**config.mk**
```make
export PLATFORM = ihp-sg13g2
export DESIGN_NAME = hex_ascii_serializer
export DESIGN_NICKNAME = d
export VERILOG_FILES = /design/src/rtl/hex_ascii_pkg.sv /design/src/rtl/hex_ascii_serializer.sv
export SDC_FILE = /design/constraint.sdc
export NUM_CORES = 1
export LEC_CHECK = 0
export BUFFER_PORTS_ARGS = -buffer_cell sg13g2_buf_2
export CORE_UTILIZATION = 55
export CTS_BUF_LIST = sg13g2_buf_4 sg13g2_buf_8
export DETAILED_ROUTE_END_ITERATION = 10
export PLACE_DENSITY_LB_ADDON = 0.12
export SLEW_MARGIN = 15
export SYNTH_ARGS = -nofsm -noshare
export SYNTH_HDL_FRONTEND = slang
export SYNTH_SLANG_ARGS = --single-unit
```
**constraint.sdc**
```tcl
create_clock -name clk -period 1.9 [get_ports clk]
set_clock_uncertainty 0.2 [all_clocks]
set_input_delay 0.38 -clock clk [delete_from_list [all_inputs] [get_ports clk]]
set_output_delay 0.38 -clock clk [all_outputs]
set_load 0.1 [all_outputs]
```
**src/rtl/hex_ascii_pkg.sv**
```systemverilog
// Shared types, ASCII constants and helpers for the hex ASCII serializer.
package hex_ascii_pkg;

  typedef enum logic [1:0] {IDLE, SEND, CR, LF} state_t;

  localparam logic [7:0] ASCII_0  = 8'h30;
  localparam logic [7:0] ASCII_UA = 8'h41;
  localparam logic [7:0] ASCII_LA = 8'h61;
  localparam logic [7:0] ASCII_CR = 8'h0D;
  localparam logic [7:0] ASCII_LF = 8'h0A;

  // Widest word the leading-zero scan handles; narrower words are zero-extended.
  localparam int MAX_W = 64;

  function automatic logic [7:0] nibble_to_ascii(input logic [3:0] nibble,
                                                 input logic       uppercase);
    if (nibble < 4'd10) return ASCII_0 + {4'd0, nibble};
    return (uppercase ? ASCII_UA : ASCII_LA) + {4'd0, nibble} - 8'd10;
  endfunction

  // Index of the highest non-zero nibble, 0 for an all-zero word.
  function automatic int unsigned msb_nonzero_nibble(input logic [MAX_W-1:0] word);
    int unsigned msb = 0;
    for (int i = 0; i < MAX_W / 4; i++) begin
      if (word[i*4 +: 4] != 4'd0) msb = i;
    end
    return msb;
  endfunction

endpackage

```
**src/rtl/hex_ascii_serializer.sv**
```systemverilog
// Binary word to ASCII hex character stream, MS nibble first, valid/ready on both sides.
// Optional macro HEX_SERIALIZER_CRLF_EN appends CR LF after the last digit of each word.
module hex_ascii_serializer #(
  parameter int DATA_W      = 16,
  parameter bit UPPERCASE   = 1'b1,
  parameter bit SUPPRESS_LZ = 1'b0
) (
  input  logic              clk,
  input  logic              rst,
  input  logic              in_valid,
  output logic              in_ready,
  input  logic [DATA_W-1:0] in_data,
  output logic              out_valid,
  input  logic              out_ready,
  output logic [7:0]        out_char,
  output logic              busy
);
  import hex_ascii_pkg::*;

  localparam int NIB   = DATA_W / 4;
  localparam int IDX_W = (NIB > 1) ? $clog2(NIB) : 1;

  state_t             state_q, state_d;
  logic [DATA_W-1:0]  word_q, word_d;
  logic [IDX_W-1:0]   idx_q, idx_d, start_idx;
  logic               out_valid_d;
  logic [7:0]         out_char_d;

  function automatic logic [3:0] nibble_at(input logic [DATA_W-1:0] w,
                                           input logic [IDX_W-1:0]  i);
    return 4'(w >> {i, 2'b00});
  endfunction

  assign start_idx = SUPPRESS_LZ ? IDX_W'(msb_nonzero_nibble(MAX_W'(in_data)))
                                 : IDX_W'(NIB - 1);

  assign in_ready = (state_q == IDLE);
  assign busy     = (state_q != IDLE);

  // Next character is computed here so out_char is a clean register output.
  always_comb begin
    // NOTE: every output gets a default first so no path leaves it unassigned (no latches).
    state_d     = state_q;
    word_d      = word_q;
    idx_d       = idx_q;
    out_valid_d = out_valid;
    out_char_d  = out_char;
    case (state_q)
      IDLE: begin
        if (in_valid) begin
          word_d      = in_data;
          idx_d       = start_idx;
          state_d     = SEND;
          out_valid_d = 1'b1;
          out_char_d  = nibble_to_ascii(nibble_at(in_data, start_idx), UPPERCASE);
        end
      end
      SEND: begin
        if (out_ready) begin
          if (idx_q != '0) begin
            idx_d      = idx_q - IDX_W'(1);
            out_char_d = nibble_to_ascii(nibble_at(word_q, idx_q - IDX_W'(1)), UPPERCASE);
          end else begin
`ifdef HEX_SERIALIZER_CRLF_EN
            state_d     = CR;
            out_char_d  = ASCII_CR;
`else
            state_d     = IDLE;
            out_valid_d = 1'b0;
            out_char_d  = 8'h00;
`endif
          end
        end
      end
`ifdef HEX_SERIALIZER_CRLF_EN
      CR: begin
        if (out_ready) begin
          state_d    = LF;
          out_char_d = ASCII_LF;
        end
      end
      LF: begin
        if (out_ready) begin
          state_d     = IDLE;
          out_valid_d = 1'b0;
          out_char_d  = 8'h00;
        end
      end
`endif
      default: begin
        state_d     = IDLE;
        out_valid_d = 1'b0;
        out_char_d  = 8'h00;
      end
    endcase
  end

  always_ff @(posedge clk) begin
    // NOTE: state uses non-blocking assignments so all registers update from pre-edge values.
    if (rst) begin
      state_q   <= IDLE;
      word_q    <= '0;
      idx_q     <= '0;
      out_valid <= 1'b0;
      out_char  <= 8'h00;
    end else begin
      state_q   <= state_d;
      word_q    <= word_d;
      idx_q     <= idx_d;
      out_valid <= out_valid_d;
      out_char  <= out_char_d;
    end
  end

endmodule
```
== Yosys cells after proc, flatten, opt, wreduce, memory -nomap -nowiden ==
Index checks and enable logic that the tools add are counted.
Word-level totals
  register bits after elaboration: 29
  output and inout port bits: 11
  logic and storage cells: 55
  bits of input ports: 20
Operators by class
  reductions and logical operators: 8
  equality and inequality tests: 5
  shifts and indexed selects: 1
  multiplexer cells: 27
  add/sub/neg operators: 7
  order comparisons: 2
Operators by type and width (count)
  two-way mux 8 bit: 7
  adder 7 x 4 -> 8 bit (first input constant): 2
  case mux 8 bit (2 select lines): 1
  right shift 16 x 4 -> 4 bit: 1
  subtractor 8 x 4 -> 8 bit (second input constant): 2
  adder 6 x 4 -> 7 bit (first input constant): 2
  two-way mux 2 bit: 6
  two-way mux 1 bit: 10
  less-than comparator 4 bit (second input constant): 2
  inequality test 2 bit (second input constant): 4
  case mux 2 bit (2 select lines): 2
  nonzero test 2 bit: 3
  AND reduction 2 bit: 2
  AND reduction 4 bit: 1
  AND reduction 3 bit: 1
  == test 2 x 1 -> 1 bit (second input constant): 1
  logical NOT 2 bit: 1
  case mux 1 bit (2 select lines): 1
  subtractor 2 x 1 -> 2 bit (second input constant): 1

== Longest topological paths before layout ==
Gate-level depths: netlist of run 1.
  word-level depth: 11
  mapped depth: 7
  mapped depth without buffers: 5

== Worst setup path after synthesis of run 1 ==
OpenSTA, ideal clock, no wires.
  path kind: register -> register
  start point: reg, netlist name out_valid
  end point: reg out_char[1]
  required time: 1561 ps
  cell stages (with the launch flop): 6
  setup time: 139 ps
  buffers on the path: 1
  setup slack: 339 ps
  clock period less this slack: 1561 ps
  arrival: 1222 ps
  cell sequence: dfrbpq_1 buf_4 inv_2 a21oi_1 nand4_1 a221oi_1
RTL lines
  to (signal assigned): line hex_ascii_serializer.sv:111  | out_char <= out_char_d;
  to (decl): line hex_ascii_serializer.sv:15  | output logic [7:0] out_char,

== Worst setup path in the final report of run 1 ==
  start point: reg idx_q[0]
  end point: reg out_char[0]
Between the ends
  cells in the longest elaborated chain, start to end: 11
  elaborated cells on any way between the ends: 16
  those cells by class: 4 x add/sub; 1 x order compare; 1 x shift; 9 x mux; 1 x reduce/logical
Ends and longest elaborated chain
  from (decl): line hex_ascii_serializer.sv:25  | logic [IDX_W-1:0] idx_q, idx_d, start_idx;
  from (signal assigned): line hex_ascii_serializer.sv:109  | idx_q <= idx_d;
  branches (longest 8 deep; another with adder 7 x 4 -> 8 bit)
  two-way mux 8 bit *: line hex_ascii_serializer.sv:60  | if (idx_q != '0) begin
  two-way mux 8 bit *: line hex_ascii_serializer.sv:59  | if (out_ready) begin
  case mux 8 bit (2 select lines) *: line hex_ascii_serializer.sv:48  | case (state_q)
Mark *: on every way between the ends. The select of a mux whose other input is x is not followed.
A chain may end at the register's enable or synchronous reset.

==> results of run 1 <==
[routing by layer]
metal   track usage (%)  routed length [um]
Metal3             9.00                1850
Metal4            0.873                 262
Metal5                0                   0
Metal2             18.1                2580
[power by group]
group | internal (W) | switching, W
Combinational | 0.0000689 | 0.000149
Sequential | 0.000755 | 0.0000183
Clock | 0.000102 | 0.000122
[per-stage QoR]
step	power [W]	hold slack, ns	cells	setup WS (ns)	utilization (%)
after CTS	0.00122	0.109	217	0.493	68.7
final	0.00122	0.107	217	0.472	68.7
after detailed placement	0.000999	0.0943	209	0.470	66.7
after global routing	0.00127	0.129	217	0.387	68.7
after global placement	0.000994	0.0883	209	0.516	66.7
after floorplan	0.000958	0.0772	183	0.339	-
[cell usage in the layout (no fill, tap or decap), types with 2 or more instances in the layout]
cell	n
nand2b_1	3
mux4_1	4
mux2_1	2
o21ai_1	7
tiehi	25
buf_1	10
nor3_1	3
nor2b_1	2
a221oi_1	6
nand2_1	36
a21oi_1	25
nor2_1	8
buf_4	5
inv_1	15
nand3_1	2
dfrbpq_1	25
buf_2	29
[worst max-delay path, cell delays in order, from the launching register on]
cell      delay (ns)
dfrbpq_1        0.30
mux4_1          0.29
o21ai_1         0.17
xor2_1          0.16
a221oi_1        0.10
nor3_2          0.08
[area by class of cell]
cell class | instances | area (um2) | share of cell area [%]
clock buffers | 5 | 72.6 | 2.43
clock inverters | 3 | 16.3 | 0.546
inverters | 13 | 72.6 | 2.43
multi-input cells | 106 | 1080 | 36.1
flip-flops and latches | 25 | 1220 | 41.0
tie cells | 26 | 189 | 6.31
repair buffers | 39 | 336 | 11.2
[sequential cells by signal, summed over array words and instances, names as in the netlist]
name / cells
idx_q: 2
out_char: 6
out_valid: 1
word_q: 16
[worst max-delay path by stage]
| stage | from | to | slack, ns | cells after the start |
|---|---|---|---|---|
| after floorplan | out_valid$_SDFFE_PP0P_ | out_char[1]$_SDFFE_PP0P_ | 0.34 | 5 |
| after global placement | in_valid | word_q[8]$_SDFFE_PP0P_ | 0.52 | 6 |
| after detailed placement | in_valid | word_q[1]$_SDFFE_PP0P_ | 0.47 | 6 |
| after CTS | idx_q[0]$_SDFFE_PP0P_ | out_char[0]$_SDFFE_PP0P_ | 0.49 | 5 |
| after global routing | idx_q[0]$_SDFFE_PP0P_ | out_char[1]$_SDFFE_PP0P_ | 0.39 | 6 |
| final | idx_q[0]$_SDFFE_PP0P_ | out_char[0]$_SDFFE_PP0P_ | 0.47 | 5 |
[cell families after synthesis]
| group | after synthesis | share of synthesized area [%] |
|---|---|---|
| AND/OR/NAND/NOR | 60 | 18.9 |
| XOR/XNOR | 2 | 1.13 |
| buffers and inverters | 26 | 9.50 |
| other | 2 | 0.567 |
| flip-flops | 25 | 47.8 |
| AO/OA/AOI/OAI | 38 | 14.7 |
| multiplexers | 6 | 7.37 |
==> results.py, run 1 <==
metrics = {
    "global_routing": {
        "antenna_found_initial": 0,
        "first_global_vias": 1231,
        "track_usage_pct": 6.66,
        "overflow": 0,
        "grt_max_degree": 9,
        "grt_pass1_wl_um": 7550,
    },
    "synthesis": {
        "yosys.area.top_type": "dfrbpq_1",
        "synth.avg_cell_area_um2": 16.1,
        "synth_ff_type": "dfrbpq_1",
        "synth_top_area_share_pct": 47.8,
        "synth.distinct_cells": 28,
        "yosys-top-cells-count": "nand2_1 (36), a21oi_1 (25), dfrbpq_1 (25)",
        "synthTopCellsByArea": "dfrbpq_1 (48%), nand2_1 (10%), a21oi_1 (8.9%)",
        "syn_inst": 159,
        "syn-cell-area_mm2": 0.00256,
        "seq_area_frac_synth_pct": 47.8,
        "synth_seq_cells": 25,
        "synth_most_common_cell": "nand2_1",
        "ys.warnings.count": 1,
    },
    "critical_path": {
        "r2r_setup_slack_ns": 0.47,
        "timing.rr.start": "idx_q[0]$_SDFFE_PP0P_",
        "path_max_fanout": 8,
        "worstSetupStartpointType": "register",
        "reg2regPathDepth": 5,
        "cp.required_ns": 1.77,
        "cp.arrival_ns": 1.30,
        "end_kind": "register",
        "reg2reg_to": "out_char[0]$_SDFFE_PP0P_",
        "critical_path_class": "reg -> reg",
    },
    "placed_design": {
        "port_buffers": 29,
        "placedInstanceArea_mm2": 0.00290,
        "dpl.hpwl_um": 3850,
        "place.gp.congestion": 0.489,
    },
    "floorplan": {
        "die_x_um": 103,
        "ios": 31,
        "start_util_pct": 58.9,
        "rows": 17,
        "dieArea_mm2": 0.0107,
        "die_h_um": 103,
        "taps": 0,
        "coreArea_mm2": 0.00435,
    },
    "clock_tree": {
        "cts.path.max_buffers": 2,
        "clock-sinks": 25,
        "cts_resized": 0,
        "htree_levels": 2,
        "clock_latency_ns": 0.20,
        "cts_tree": "done",
        "cts_buffers": 5,
        "ctsHoldBuffers": 0,
        "clk_pin_slew_ns": 0.05,
        "root_buffer": "buf_4",
        "postCtsSetupBuffers": 0,
    },
    "detailed_routing": {
        "post_drt_wl_per_cell_um": 21.6,
        "drc": 0,
        "drtAntennaViolNets": 0,
        "wl_um": 4700,
        "firstDrtPassIters": 4,
        "vias": 1232,
        "via_per_inst": 5.68,
        "drtIter0Drc": 83,
    },
    "power_and_ir_drop": {
        "p_leak_nw": 96.6,
        "pwr_density_cell_mw_per_mm2": 407,
        "ir_drop_v": 0.00320,
    },
    "cells_and_area": {
        "fin_nets": 236,
        "fill_cells": 218,
        "area_growth_syn_to_layout_pct": 16.7,
        "n_antenna_cell": 0,
        "postLayoutCellArea_mm2": 0.00299,
        "drive_above_1_share_pct": 16.6,
    },
    "timing": {
        "min_period_over_period_pct": 75.2,
        "finalMaxSlewViolations": 0,
        "drv_fanout": 0,
        "hold_viol": 0,
        "final.min_clock_period_ns": 1.43,
        "worst_slew_pin_slew_ns": 0.233,
        "fmax_mhz": 700,
        "max_slew_margin_pct": 90.7,
        "rsz0062_at_grt": "false",
        "setup_tns_ns": 0,
        "setup_violations": 0,
    },
    "worst_hold_path": {
        "min_from": "out_char[2]$_SDFFE_PP0P_",
        "min_path_type": "reg -> reg",
        "hold_end": "out_char[2]$_SDFFE_PP0P_",
        "min_path_cells": 2,
    },
    "outcome": {
        "status": "finished clean",
    },
    "run": {
        "cap_violations": 0,
    },
}
Note: power is estimated with default switching activity, not from simulation.
==> run 2: changes to the inputs <==
==> constraint.sdc (replaced) <==
create_clock -name clk -period 1.4 [get_ports clk]
set_clock_uncertainty 0.2 [all_clocks]
set_input_delay 0.28 -clock clk [delete_from_list [all_inputs] [get_ports clk]]
set_output_delay 0.28 -clock clk [all_outputs]
set_load 0.1 [all_outputs]
==> run 2 against run 1 <==
Against the previous run: final cell count increased by 2.3%; hold slack lost 0.057 ns; sequential share of layout area fell by 0.51 points; design area is 1.7% higher.
==> results.py, run 2 (synthesized netlist as in run 1, its figures left out) <==
metrics = {
    "global_routing": {
        "overflow": 0,
        "antenna_found_initial": 0,
        "track_usage_pct": 6.53,
        "grt_max_degree": 9,
        "first_global_vias": 1208,
        "grt_pass1_wl_um": 7490,
    },
    "worst_hold_path": {
        "min_path_type": "in -> reg",
    },
    "clock_tree": {
        "cts_tree": "done",
        "ctsHoldBuffers": 0,
        "clock_latency_ns": 0.20,
        "clk_pin_slew_ns": 0.05,
        "cts_buffers": 5,
        "root_buffer": "buf_4",
        "cts.path.max_buffers": 2,
        "clock-sinks": 25,
        "htree_levels": 2,
    },
    "placed_design": {
        "place.gp.congestion": 0.495,
        "placedInstanceArea_mm2": 0.00292,
        "dpl.hpwl_um": 3730,
        "port_buffers": 29,
    },
    "floorplan": {
        "ios": 31,
        "rows": 17,
        "start_util_pct": 58.9,
        "dieArea_mm2": 0.0107,
        "coreArea_mm2": 0.00435,
        "die_x_um": 103,
        "taps": 0,
        "die_h_um": 103,
    },
    "detailed_routing": {
        "wl_um": 4530,
        "post_drt_wl_per_cell_um": 20.4,
        "vias": 1220,
        "drc": 0,
        "drtIter0Drc": 120,
        "drtAntennaViolNets": 0,
        "via_per_inst": 5.50,
        "firstDrtPassIters": 4,
    },
    "cells_and_area": {
        "fin_nets": 241,
        "regMostFlops": "word_q",
        "layout_commonest_cell": "nand2_1",
        "layout_common_cells": "nand2_1 (36), buf_2 (30), a21oi_1 (25), tiehi (25), dfrbpq_1 (22)",
        "largest_reg_flops": 16,
        "n_antenna_cell": 0,
        "drive_above_1_share_pct": 18.5,
        "area_growth_syn_to_layout_pct": 18.7,
        "final_util_pct": 69.9,
        "postLayoutCellArea_mm2": 0.00304,
        "reg.largest.list": "word_q x16, out_char x6, idx_q x2",
    },
    "power_and_ir_drop": {
        "p_sw_share_pct": 23.3,
        "p_sw_w": 0.000384,
        "pwr_density_cell_mw_per_mm2": 542,
        "internal_power_w": 0.00126,
        "ir_drop_v": 0.00877,
        "pwr-share-clk_pct": 17.9,
        "pwr-share-comb_pct": 18.3,
        "seqPwrFrac_pct": 63.8,
        "p_leak_nw": 93.0,
    },
    "critical_path": {
        "cp.required_ns": 0.92,
        "end_kind": "output port",
        "cp.arrival_ns": 0.83,
        "crit_slowest_cell": "buf_2",
        "path_max_fanout": 7,
        "critical_path_class": "reg -> out",
        "critPathMaxStageDelay_ns": 0.23,
        "worstPathCellList": "buf_1 > inv_2 > buf_2",
        "worstSetupStartpointType": "register",
    },
    "timing": {
        "fmax_mhz": 764,
        "setup_violations": 0,
        "rsz0062_at_grt": "false",
        "setup_tns_ns": 0,
        "max_slew_margin_pct": 91.3,
        "drv_fanout": 0,
        "worst_slew_pin_slew_ns": 0.217,
        "min_period_over_period_pct": 93.5,
        "finalMaxSlewViolations": 0,
        "hold_viol": 0,
        "final.min_clock_period_ns": 1.31,
    },
    "outcome": {
        "status": "finished clean",
    },
    "run": {
        "cap_violations": 0,
    },
}
## run 2: cell types whose count changed in the layout (fill, tap and decap cells not counted), sizes merged
cell / before / now
buf: 44 / 49
## run 2: layer usage
metal	up-vias	global-route usage [%]	share of wire (%)	routed length, um
Metal5	-	0	0	0
Metal4	0	0.551	5.5	251
Metal3	49	8.86	39	1780
Metal2	513	18.1	55	2500
Metal1	658	-	-	-
## run 2: path summary, 6_finish.rpt
kind                          start  slack, ns                  endpoint  cells after the start
max          out_valid$_SDFFE_PP0P_       0.09                  in_ready                      3
min                      in_data[4]       0.05    word_q[4]$_SDFFE_PP0P_                      3
max reg2reg   idx_q[1]$_SDFFE_PP0P_       0.12  out_char[1]$_SDFFE_PP0P_                      5
min reg2reg  word_q[4]$_SDFFE_PP0P_       0.10    word_q[4]$_SDFFE_PP0P_                      2
## run 2: final cells by class
cell class                 count  area (um2)
sequential                    25        1230
multi-input combinational    106        1080
clock inverter                 3        16.3
fill                         228        1310
tie                           26         189
timing repair buffer          44         381
inverter                      13        72.6
clock buffer                   5        72.6
## run 2: critical path, delay by kind of cell, from the launching register on
kind,cells,cell delay [ns]
buf+inv,3,0.41
flops,1,0.22
## run 2: what timing repair did
| item | CTS | global route |
|---|---|---|
| gates resized for setup | 0 | 5 |
| setup buffers | 0 | 3 |
| setup endpoints to repair | 0 | 5 |
## run 2: power groups by stage
| stage | Clock (W) | Sequential (W) | Combinational (W) |
|---|---|---|---|
| 2_1_floorplan | 0 | 0.00112 | 0.000181 |
| 3_3_place_gp | 0 | 0.00106 | 0.000290 |
| 3_5_place_dp | 0 | 0.00106 | 0.000294 |
| 4_1_cts | 0.000303 | 0.00105 | 0.000295 |
| 5_1_grt | 0.000339 | 0.00105 | 0.000327 |
| 6_report | 0.000295 | 0.00105 | 0.000302 |
## run 2: per-stage QoR
stage	worst slack [ns]	hold slack, ns	instances	power [W]
3_5_place_dp	0.0513	0.0919	211	0.00136
4_1_cts	0.0341	0.0432	219	0.00165
3_3_place_gp	0.107	0.0909	211	0.00135
2_1_floorplan	0.0275	0.0772	183	0.00130
6_report	0.0912	0.0498	222	0.00165
5_1_grt	0.00796	0.0336	222	0.00172
==> run 3: changes to the inputs <==
--- a/config.mk
+++ b/config.mk
@@ -6,10 +6,11 @@
 export NUM_CORES = 1
 export LEC_CHECK = 0
 export BUFFER_PORTS_ARGS = -buffer_cell sg13g2_buf_2
+export CORE_MARGIN = 20
 export CORE_UTILIZATION = 55
 export CTS_BUF_LIST = sg13g2_buf_4 sg13g2_buf_8
 export DETAILED_ROUTE_END_ITERATION = 10
-export PLACE_DENSITY_LB_ADDON = 0.12
+export PLACE_DENSITY_LB_ADDON = 0.08
 export SLEW_MARGIN = 15
 export SYNTH_ARGS = -nofsm -noshare
 export SYNTH_HDL_FRONTEND = slang
==> constraint.sdc (replaced) <==
create_clock -name clk -period 1.6 [get_ports clk]
set_clock_uncertainty 0.2 [all_clocks]
set_input_delay 0.32 -clock clk [delete_from_list [all_inputs] [get_ports clk]]
set_output_delay 0.32 -clock clk [all_outputs]
set_load 0.1 [all_outputs]
==> run 3 against run 2 <==
Against the previous run: clock-buffer cell count unchanged; global-route usage down 0.88 points; sequential power down 12%; clock power down 11%; total power down 13%; critical path type is now reg -> reg; die area up 9.9%.
==> results.py, run 3 (synthesized netlist as in run 1, its figures left out) <==
metrics = {
    "clock_tree": {
        "clk_pin_slew_ns": 0.05,
        "clock-sinks": 25,
        "clock_latency_ns": 0.19,
        "cts.path.max_buffers": 2,
        "root_buffer": "buf_4",
        "htree_levels": 2,
        "cts_tree": "done",
        "cts_buffers": 5,
        "ctsHoldBuffers": 0,
        "cts_resized": 0,
        "postCtsSetupBuffers": 0,
    },
    "floorplan": {
        "ios": 31,
        "start_util_pct": 58.9,
        "die_x_um": 108,
        "taps": 0,
        "dieArea_mm2": 0.0117,
        "die_h_um": 108,
        "rows": 17,
        "coreArea_mm2": 0.00435,
    },
    "placed_design": {
        "dpl.hpwl_um": 3820,
        "place.gp.congestion": 0.515,
        "port_buffers": 29,
        "dp_cells": 209,
    },
    "worst_hold_path": {
        "min_path_type": "in -> reg",
    },
    "cells_and_area": {
        "drive_above_1_share_pct": 16.6,
        "area_growth_syn_to_layout_pct": 16.7,
        "n_antenna_cell": 0,
        "fin_nets": 236,
        "largest_reg_flops": 16,
        "regMostFlops": "word_q",
        "fill_cells": 211,
        "fin_cells": 217,
        "reg.largest.list": "word_q x16, out_char x6, idx_q x2",
        "layout_commonest_cell": "nand2_1",
        "layout_common_cells": "nand2_1 (36), buf_2 (29), a21oi_1 (25), dfrbpq_1 (25), tiehi (25)",
    },
    "timing": {
        "setup_violations": 0,
        "rsz0062_at_grt": "false",
        "setup_tns_ns": 0,
        "finalMaxSlewViolations": 0,
        "min_period_over_period_pct": 88.4,
        "worst_slew_pin_slew_ns": 0.220,
        "fmax_mhz": 707,
        "final.min_clock_period_ns": 1.42,
        "hold_viol": 0,
        "max_slew_margin_pct": 91.2,
        "drv_fanout": 0,
        "fin_hold_ws_ns": 0.0793,
    },
    "critical_path": {
        "worstSetupStartpointType": "register",
        "critical_path_class": "reg -> reg",
        "path_max_fanout": 7,
        "end_kind": "register",
        "cp.arrival_ns": 1.29,
        "cp.required_ns": 1.47,
    },
    "detailed_routing": {
        "post_drt_wl_per_cell_um": 21.3,
        "drtAntennaViolNets": 0,
        "dr_wl_metal4_um": 183,
        "wl_metal2_um": 2650,
        "vias": 1197,
        "via_per_inst": 5.52,
        "firstDrtPassIters": 4,
        "top_layer": "Metal4",
        "metal3WireLength_um": 1780,
        "wl_um": 4620,
        "drtIter0Drc": 77,
        "drc": 0,
    },
    "global_routing": {
        "grt_max_degree": 9,
        "first_global_vias": 1196,
        "grt_pass1_wl_um": 7470,
        "antenna_found_initial": 0,
        "track_usage_pct": 5.65,
        "overflow": 0,
    },
    "power_and_ir_drop": {
        "pwr-share-clk_pct": 18.2,
        "pwr-share-comb_pct": 17.9,
        "p_leak_nw": 99.8,
        "pwr_density_cell_mw_per_mm2": 481,
        "p_sw_share_pct": 23.5,
        "internal_power_w": 0.00110,
        "ir_drop_v": 0.00790,
        "seqPwrFrac_pct": 63.9,
        "p_sw_w": 0.000338,
    },
    "outcome": {
        "status": "finished clean",
    },
    "run": {
        "cap_violations": 0,
    },
}
==> run 3: changes by cell type in the layout (fill, tap and decap cells not counted) <==
cell and delta:
dfrbpq_2 -3, buf_2 -1, buf_1 -3, buf_4 -1
dfrbpq_1 +3
==> run 3: final timing paths <==
kind	from	to	slack [ns]	cells past startpoint
worst max register to register	idx_q[0]$_SDFFE_PP0P_	out_char[0]$_SDFFE_PP0P_	0.18	5
worst min-delay path	rst	word_q[15]$_SDFFE_PP0P_	0.08	2
worst min register to register	out_char[1]$_SDFFE_PP0P_	out_char[1]$_SDFFE_PP0P_	0.11	2
worst max-delay path	idx_q[0]$_SDFFE_PP0P_	out_char[0]$_SDFFE_PP0P_	0.18	5
==> run 3: power groups by stage <==
stage / clock network (W) / registers (W) / logic (W)
finish: 0.000262 / 0.000919 / 0.000257
global route: 0.000289 / 0.000922 / 0.000275
CTS: 0.000270 / 0.000919 / 0.000256
detailed placement: 0 / 0.000930 / 0.000255
global placement: 0 / 0.000929 / 0.000251
floorplan: 0 / 0.000979 / 0.000159
==> run 3: worst max-delay path, cell delays in order (launching register included) <==
cell      delay, ns
dfrbpq_1       0.30
mux4_1         0.29
o21ai_1        0.17
xor2_1         0.15
a221oi_1       0.10
nor3_2         0.08
==> run 3: through the flow <==
stage          utilization (%)  total power, W  cell area, um2  worst slack, ns
6_report                  68.7         0.00144            2990            0.185
5_1_grt                   68.7         0.00149            2990            0.128
4_1_cts                   68.7         0.00144            2990            0.192
3_5_place_dp              66.7         0.00119            2900            0.197
3_3_place_gp              66.7         0.00118            2900            0.262
2_1_floorplan                -         0.00114            2730           0.0388
==> run 3: area by class of cell <==
type / instances / area (um2) / share of cell area [%]
flip-flops and latches: 25 / 1220 / 41.0
multi-input cells: 106 / 1080 / 36.1
repair buffers: 39 / 336 / 11.2
tie cells: 26 / 189 / 6.31
clock buffers: 5 / 72.6 / 2.43
inverters: 13 / 72.6 / 2.43
clock inverters: 3 / 16.3 / 0.546
==> run 3: per-layer routing <==
layer   vias to the layer above  GRT usage [%]
Metal5                        -              0
Metal4                        0              0
Metal3                       35           7.86
Metal2                      517           15.8
Metal1                      645              -
